===== src/rtl/branch_pkg.sv =====
// Shared types and constants for the fetch-side branch predictor.
// Predictor entries use a fixed maximum-width tag; narrower tags are zero-extended.
package branch_pkg;

   typedef logic [1:0] ctr_t;

   localparam ctr_t CTR_SNT = 2'b00;
   localparam ctr_t CTR_WNT = 2'b01;
   localparam ctr_t CTR_WT  = 2'b10;
   localparam ctr_t CTR_ST  = 2'b11;

   localparam int TAG_MAX_W = 30;

   typedef struct packed {
      logic                 valid;
      logic [TAG_MAX_W-1:0] tag;
      logic [31:0]          target;
      ctr_t                 ctr;
   } bp_entry_t;

endpackage


===== src/rtl/branch_predictor_sat_counter2.sv =====
// Next-state logic for a 2-bit saturating direction counter.
// force_strong_i (unconditional jumps) pins the counter at strongly taken.
module sat_counter2
   import branch_pkg::*;
(
   input  ctr_t ctr_i,
   input  logic taken_i,
   input  logic force_strong_i,
   output ctr_t ctr_o
);

   always_comb begin
      ctr_o = ctr_i;
      if (force_strong_i) begin
         ctr_o = CTR_ST;
      end else if (taken_i) begin
         if (ctr_i != CTR_ST) ctr_o = ctr_i + 2'd1;
      end else begin
         if (ctr_i != CTR_SNT) ctr_o = ctr_i - 2'd1;
      end
   end

endmodule


===== src/rtl/branch_predictor.sv =====
// Direct-mapped branch predictor with target storage, misprediction redirect
// generation and a running count of redirects.
module branch_predictor
   import branch_pkg::*;
#(
   parameter int ENTRIES = 16
) (
   input  logic        clk_i,
   input  logic        rst_ni,
   input  logic [31:0] fetch_pc_i,
   output logic        pred_taken_o,
   output logic [31:0] pred_target_o,
   input  logic        upd_valid_i,
   input  logic [31:0] upd_pc_i,
   input  logic        upd_uncond_i,
   input  logic        upd_taken_i,
   input  logic [31:0] upd_target_i,
   input  logic        upd_pred_taken_i,
   input  logic [31:0] upd_pred_target_i,
   output logic        redirect_o,
   output logic [31:0] redirect_pc_o,
   output logic [31:0] mispred_cnt_o
);

   localparam int IDX_W = $clog2(ENTRIES);
   localparam int TAG_W = 30 - IDX_W;

   bp_entry_t entry_q [ENTRIES];
   bp_entry_t entry_d [ENTRIES];
   logic [31:0] cnt_q, cnt_d;

   logic [IDX_W-1:0]     fetch_idx, upd_idx;
   logic [TAG_W-1:0]     fetch_tag_raw, upd_tag_raw;
   logic [TAG_MAX_W-1:0] fetch_tag, upd_tag;
   bp_entry_t            fetch_entry, upd_entry;
   logic                 fetch_hit, upd_hit, upd_eff_taken;
   ctr_t                 upd_ctr_next;

   assign fetch_idx     = fetch_pc_i[IDX_W+1:2];
   assign fetch_tag_raw = fetch_pc_i[31:IDX_W+2];
   assign fetch_tag     = TAG_MAX_W'(fetch_tag_raw);
   assign upd_idx       = upd_pc_i[IDX_W+1:2];
   assign upd_tag_raw   = upd_pc_i[31:IDX_W+2];
   assign upd_tag       = TAG_MAX_W'(upd_tag_raw);

   // Lookup reads only registered state, so a same-cycle update is not bypassed
   assign fetch_entry   = entry_q[fetch_idx];
   assign fetch_hit     = fetch_entry.valid && (fetch_entry.tag == fetch_tag);
   assign pred_taken_o  = fetch_hit && fetch_entry.ctr[1];
   assign pred_target_o = pred_taken_o ? fetch_entry.target : fetch_pc_i + 32'd4;

   assign redirect_o    = upd_valid_i &&
                          ((upd_taken_i != upd_pred_taken_i) ||
                           (upd_taken_i && (upd_target_i != upd_pred_target_i)));
   assign redirect_pc_o = upd_taken_i ? upd_target_i : upd_pc_i + 32'd4;
   assign mispred_cnt_o = cnt_q;

   assign upd_entry     = entry_q[upd_idx];
   assign upd_hit       = upd_entry.valid && (upd_entry.tag == upd_tag);
   assign upd_eff_taken = upd_taken_i | upd_uncond_i;

   sat_counter2 u_sat_counter2 (
      .ctr_i          (upd_entry.ctr),
      .taken_i        (upd_eff_taken),
      .force_strong_i (upd_uncond_i),
      .ctr_o          (upd_ctr_next)
   );

   // Not-taken misses never allocate, keeping the table for taken branches
   always_comb begin
      entry_d = entry_q;
      cnt_d   = cnt_q + {31'd0, redirect_o};
      if (upd_valid_i) begin
         if (upd_hit) begin
            entry_d[upd_idx].ctr = upd_ctr_next;
            if (upd_eff_taken) entry_d[upd_idx].target = upd_target_i;
         end else if (upd_eff_taken) begin
            entry_d[upd_idx].valid  = 1'b1;
            entry_d[upd_idx].tag    = upd_tag;
            entry_d[upd_idx].target = upd_target_i;
            entry_d[upd_idx].ctr    = upd_uncond_i ? CTR_ST : CTR_WT;
         end
      end
   end

   always_ff @(posedge clk_i or negedge rst_ni) begin
      if (!rst_ni) begin
         for (int i = 0; i < ENTRIES; i++) begin
            entry_q[i] <= '{valid: 1'b0, tag: '0, target: '0, ctr: CTR_WNT};
         end
         cnt_q <= '0;
      end else begin
         entry_q <= entry_d;
         cnt_q   <= cnt_d;
      end
   end

endmodule


===== config.mk =====
export PLATFORM = ihp-sg13g2
export DESIGN_NAME = branch_predictor
export DESIGN_NICKNAME = d
export VERILOG_FILES = /design/src/rtl/branch_pkg.sv /design/src/rtl/branch_predictor_sat_counter2.sv /design/src/rtl/branch_predictor.sv
export SDC_FILE = /design/constraint.sdc
export NUM_CORES = 2
export LEC_CHECK = 0
export ABC_AREA = 1
export BUFFER_PORTS_ARGS = -buffer_cell sg13g2_buf_2
export CAP_MARGIN = 25
export CORE_UTILIZATION = 53
export DETAILED_ROUTE_END_ITERATION = 7
export PLACE_DENSITY = 0.74
export SYNTH_ARGS = -nofsm -noshare
export SYNTH_HDL_FRONTEND = slang
export SYNTH_SLANG_ARGS = --single-unit

===== constraint.sdc =====
create_clock -name clk_i -period 2.85 [get_ports clk_i]
set_input_delay 0.1425 -clock clk_i [delete_from_list [all_inputs] [get_ports clk_i]]
set_output_delay 0.1425 -clock clk_i [all_outputs]
set_load 0.01 [all_outputs]

==> flow_summary.ini <==
[sta]
tns_ns = -0.288
fin_crit_ns = 2.94
drv_slew = 0
hold_viol_final = 0
worst_pin_slew_ns = 0.596
skew_ns = 0.0137
max_freq_mhz = 340
fin_crit_sh_pct = 103
setup_ws_ns = -0.0908
drv_fanout = 1
rsz0062_at_grt = true
setup_viol = 6
whs_ns = 0.0879
slew_headroom_pct = 76.2

[placed_design]
place_congestion = 0.580
place_ws_ns = -0.302
place_area_sq_um = 104000
dp_hpwl_microns = 221000
port_buffers = 231
place_inst = 6827

[floorplan]
fp.dieH_microns = 457
dieArea_sq_um = 209000
tap_cells = 0
initial_core_util_pct = 53.3
num_rows = 111
num_io_pins = 232
dieWidth_microns = 457
core_sq_um = 177000

[yosys]
muxShareOfSynthArea_pct = 3.89
ys.flop_type = dfrbpq_1
syn_nets = 6081
synth_comb_area_leader = compound AO/OA/AOI/OAI gates
syn_inst = 5947
synth.cell_area_sq_um = 94300
synthSimpleGateAreaFrac_pct = 12.9
synth-seq-cells = 1008
synth_compound_area_share_pct = 22.5
ys_types = 34
avgSynthCellArea_sq_um = 15.9
yosys_warnings = 1
synth-xor-area-share_pct = 1.00
ys_seq_area_share_pct = 52.4

[clock_tree]
path_clk_slew_ns = 0.02
root_buffer = buf_16
cts_buffers = 175
cts_sinks = 1008
cts_tree = built
h-tree-depth = 5
clock_latency_ns = 0.41
clk_path_buf_depth = 4

[power]
power_density_nw_per_um2 = 380
peakVddDrop_mv = 23.1
p_leak_nw = 4820
p_total_mw = 43.2

[setup_path]
slowest_delay_ns = 0.18
slowest_stage = nor2_2
end_kind = primary output
ff2ff_setup_slack_ns = 0.40
critPathKind = input port to primary output
startpoint_type = input port
critPathArrivalTime_ns = 2.80
worstPathRequired_ns = 2.71
crit_buf_inv = 4
critPathTopFamily = simple AND/OR/NAND/NOR gates
critical_path.most_common_cell = nor2_2
cp_max_fo = 3

[cells_and_area]
drive_gt1_share_pct = 12.9
fin_cells = 7070
n_antenna_cell = 0
fin_util_pct = 64.2
finish.instance_area_sq_um = 114000
area_growth_pct = 20.4
num-nets-final = 7204

[grt]
grt_use_total_pct = 17.2
antenna_found_initial = 3
grt_overflow = 0
grt_pass1_vias = 49913
grt_pass1_wl_microns = 410000
grt_max_degree = 17

[drt]
first_pass_iters = 5
vias = 53528
ant_nets = 0
viasPerCell = 7.57
drc = 0
drt_iter0_markers = 5882
routedWlPerCell_microns = 40.8
finalWirelength_microns = 289000

[hold_path]
hp-class = input port to flip-flop

[run_status]
failed_checks = fanout limit, setup timing
status = complete, but fails checks

[run]
cap_violations = 0
[layout make-up]
class / instances / area [sq um]
sequential: 1008 / 49400
timing repair buffer: 1539 / 15700
clock buffer: 177 / 8030
fill: 8494 / 63300
multi-input combinational: 3949 / 38200
inverter: 397 / 2200
[final timing paths]
path	start	cells past startpoint	endpoint
setup / recovery	upd_pc_i[5]	33	redirect_pc_o[31]
hold / removal	upd_pc_i[11]	3	entry_q[624]
setup reg to reg	entry_q[684]	17	entry_q[701]
hold reg to reg	mispred_cnt_o[19]	1	mispred_cnt_o[19]
max in group asynchronous	rst_ni	6	entry_q[551]
min in group asynchronous	rst_ni	2	entry_q[702]
[worst reg2reg max path, stage by stage, from the launching register on]
cell and delay, ns:
dfrbpq_1 0.20, a22oi_1 0.11, a21oi_1 0.11, or4_1 0.29
nand2_1 0.11, nand4_1 0.12, nor3_1 0.13, nand2_1 0.08
nor3_1 0.18, buf_2 0.14, a21oi_1 0.10, buf_2 0.15
nand2_1 0.11, buf_8 0.14, buf_16 0.08, buf_2 0.15
nand2_1 0.09, o21ai_1 0.05
[repair_timing]
action	in CTS	in global routing
endpoints found under the hold margin	49	0
setup buffers	8	60
hold buffers	17	0
pin swaps	8	57
setup endpoints to repair	18	45
cloned	0	0
gates resized for setup	12	93
[layer usage]
metal   vias up  global-route usage, %  wire length (microns)
Metal5        -                  0.169                   2260
Metal4      228                   3.55                  37700
Metal3     4009                   27.0                 126000
Metal2    25428                   39.6                 123000
Metal1    23863                      -                      -
[where the power goes]
part,internal (mW),switching [mW],total (mW)
combinational,2.09,3.00,5.09
sequential,23.1,1.40,24.5
clock,9.04,4.55,13.6
[registers in the layout, indices dropped and copies added (netlist names)]
register       count
entry_q          976
mispred_cnt_o     32
[cell usage after synthesis (24+ instances only)]
| library cell | instances | area [sq um] |
|---|---|---|
| a21o_1 | 24 | 305 |
| xnor2_1 | 51 | 740 |
| dfrbpq_1 | 1008 | 49400 |
| nand2_2 | 27 | 294 |
| a221oi_1 | 38 | 552 |
| nor2_1 | 124 | 900 |
| inv_1 | 389 | 2120 |
| a22oi_1 | 570 | 6180 |
| nand2b_1 | 41 | 372 |
| mux2_1 | 202 | 3670 |
| nand2_1 | 857 | 6220 |
| o21ai_1 | 1044 | 9470 |
| a21oi_1 | 517 | 4690 |
| nor4_1 | 29 | 316 |
| buf_1 | 453 | 3290 |
| nor3_1 | 31 | 281 |
| nand3_1 | 222 | 2010 |
| nor2b_1 | 27 | 245 |
| buf_2 | 123 | 1120 |
| nand4_1 | 40 | 435 |
[cells by family (layout without fill, tap and decap cells)]
kind of cell,after synthesis,count (layout)
AOI/OAI and AO/OA,2193,2193
and+or+nand+nor,1489,1489
DFF,1008,1008
buffers and inverters,990,2113
muxes,202,202
xor gates and xnor gates,65,65
[layout by cell type, fill, tap and decap left out, drive strengths merged, types with 32 or more instances in the layout]
cell / count
o21ai: 1044
nor3: 36
nand3: 222
nand2: 884
a22oi: 570
a221oi: 38
xnor2: 51
nand2b: 41
nor2: 147
a21oi: 517
dfrbpq: 1008
inv: 397
nand4: 40
mux2: 202
nor2b: 32
buf: 1699
Power figures use the tool's default switching activity.
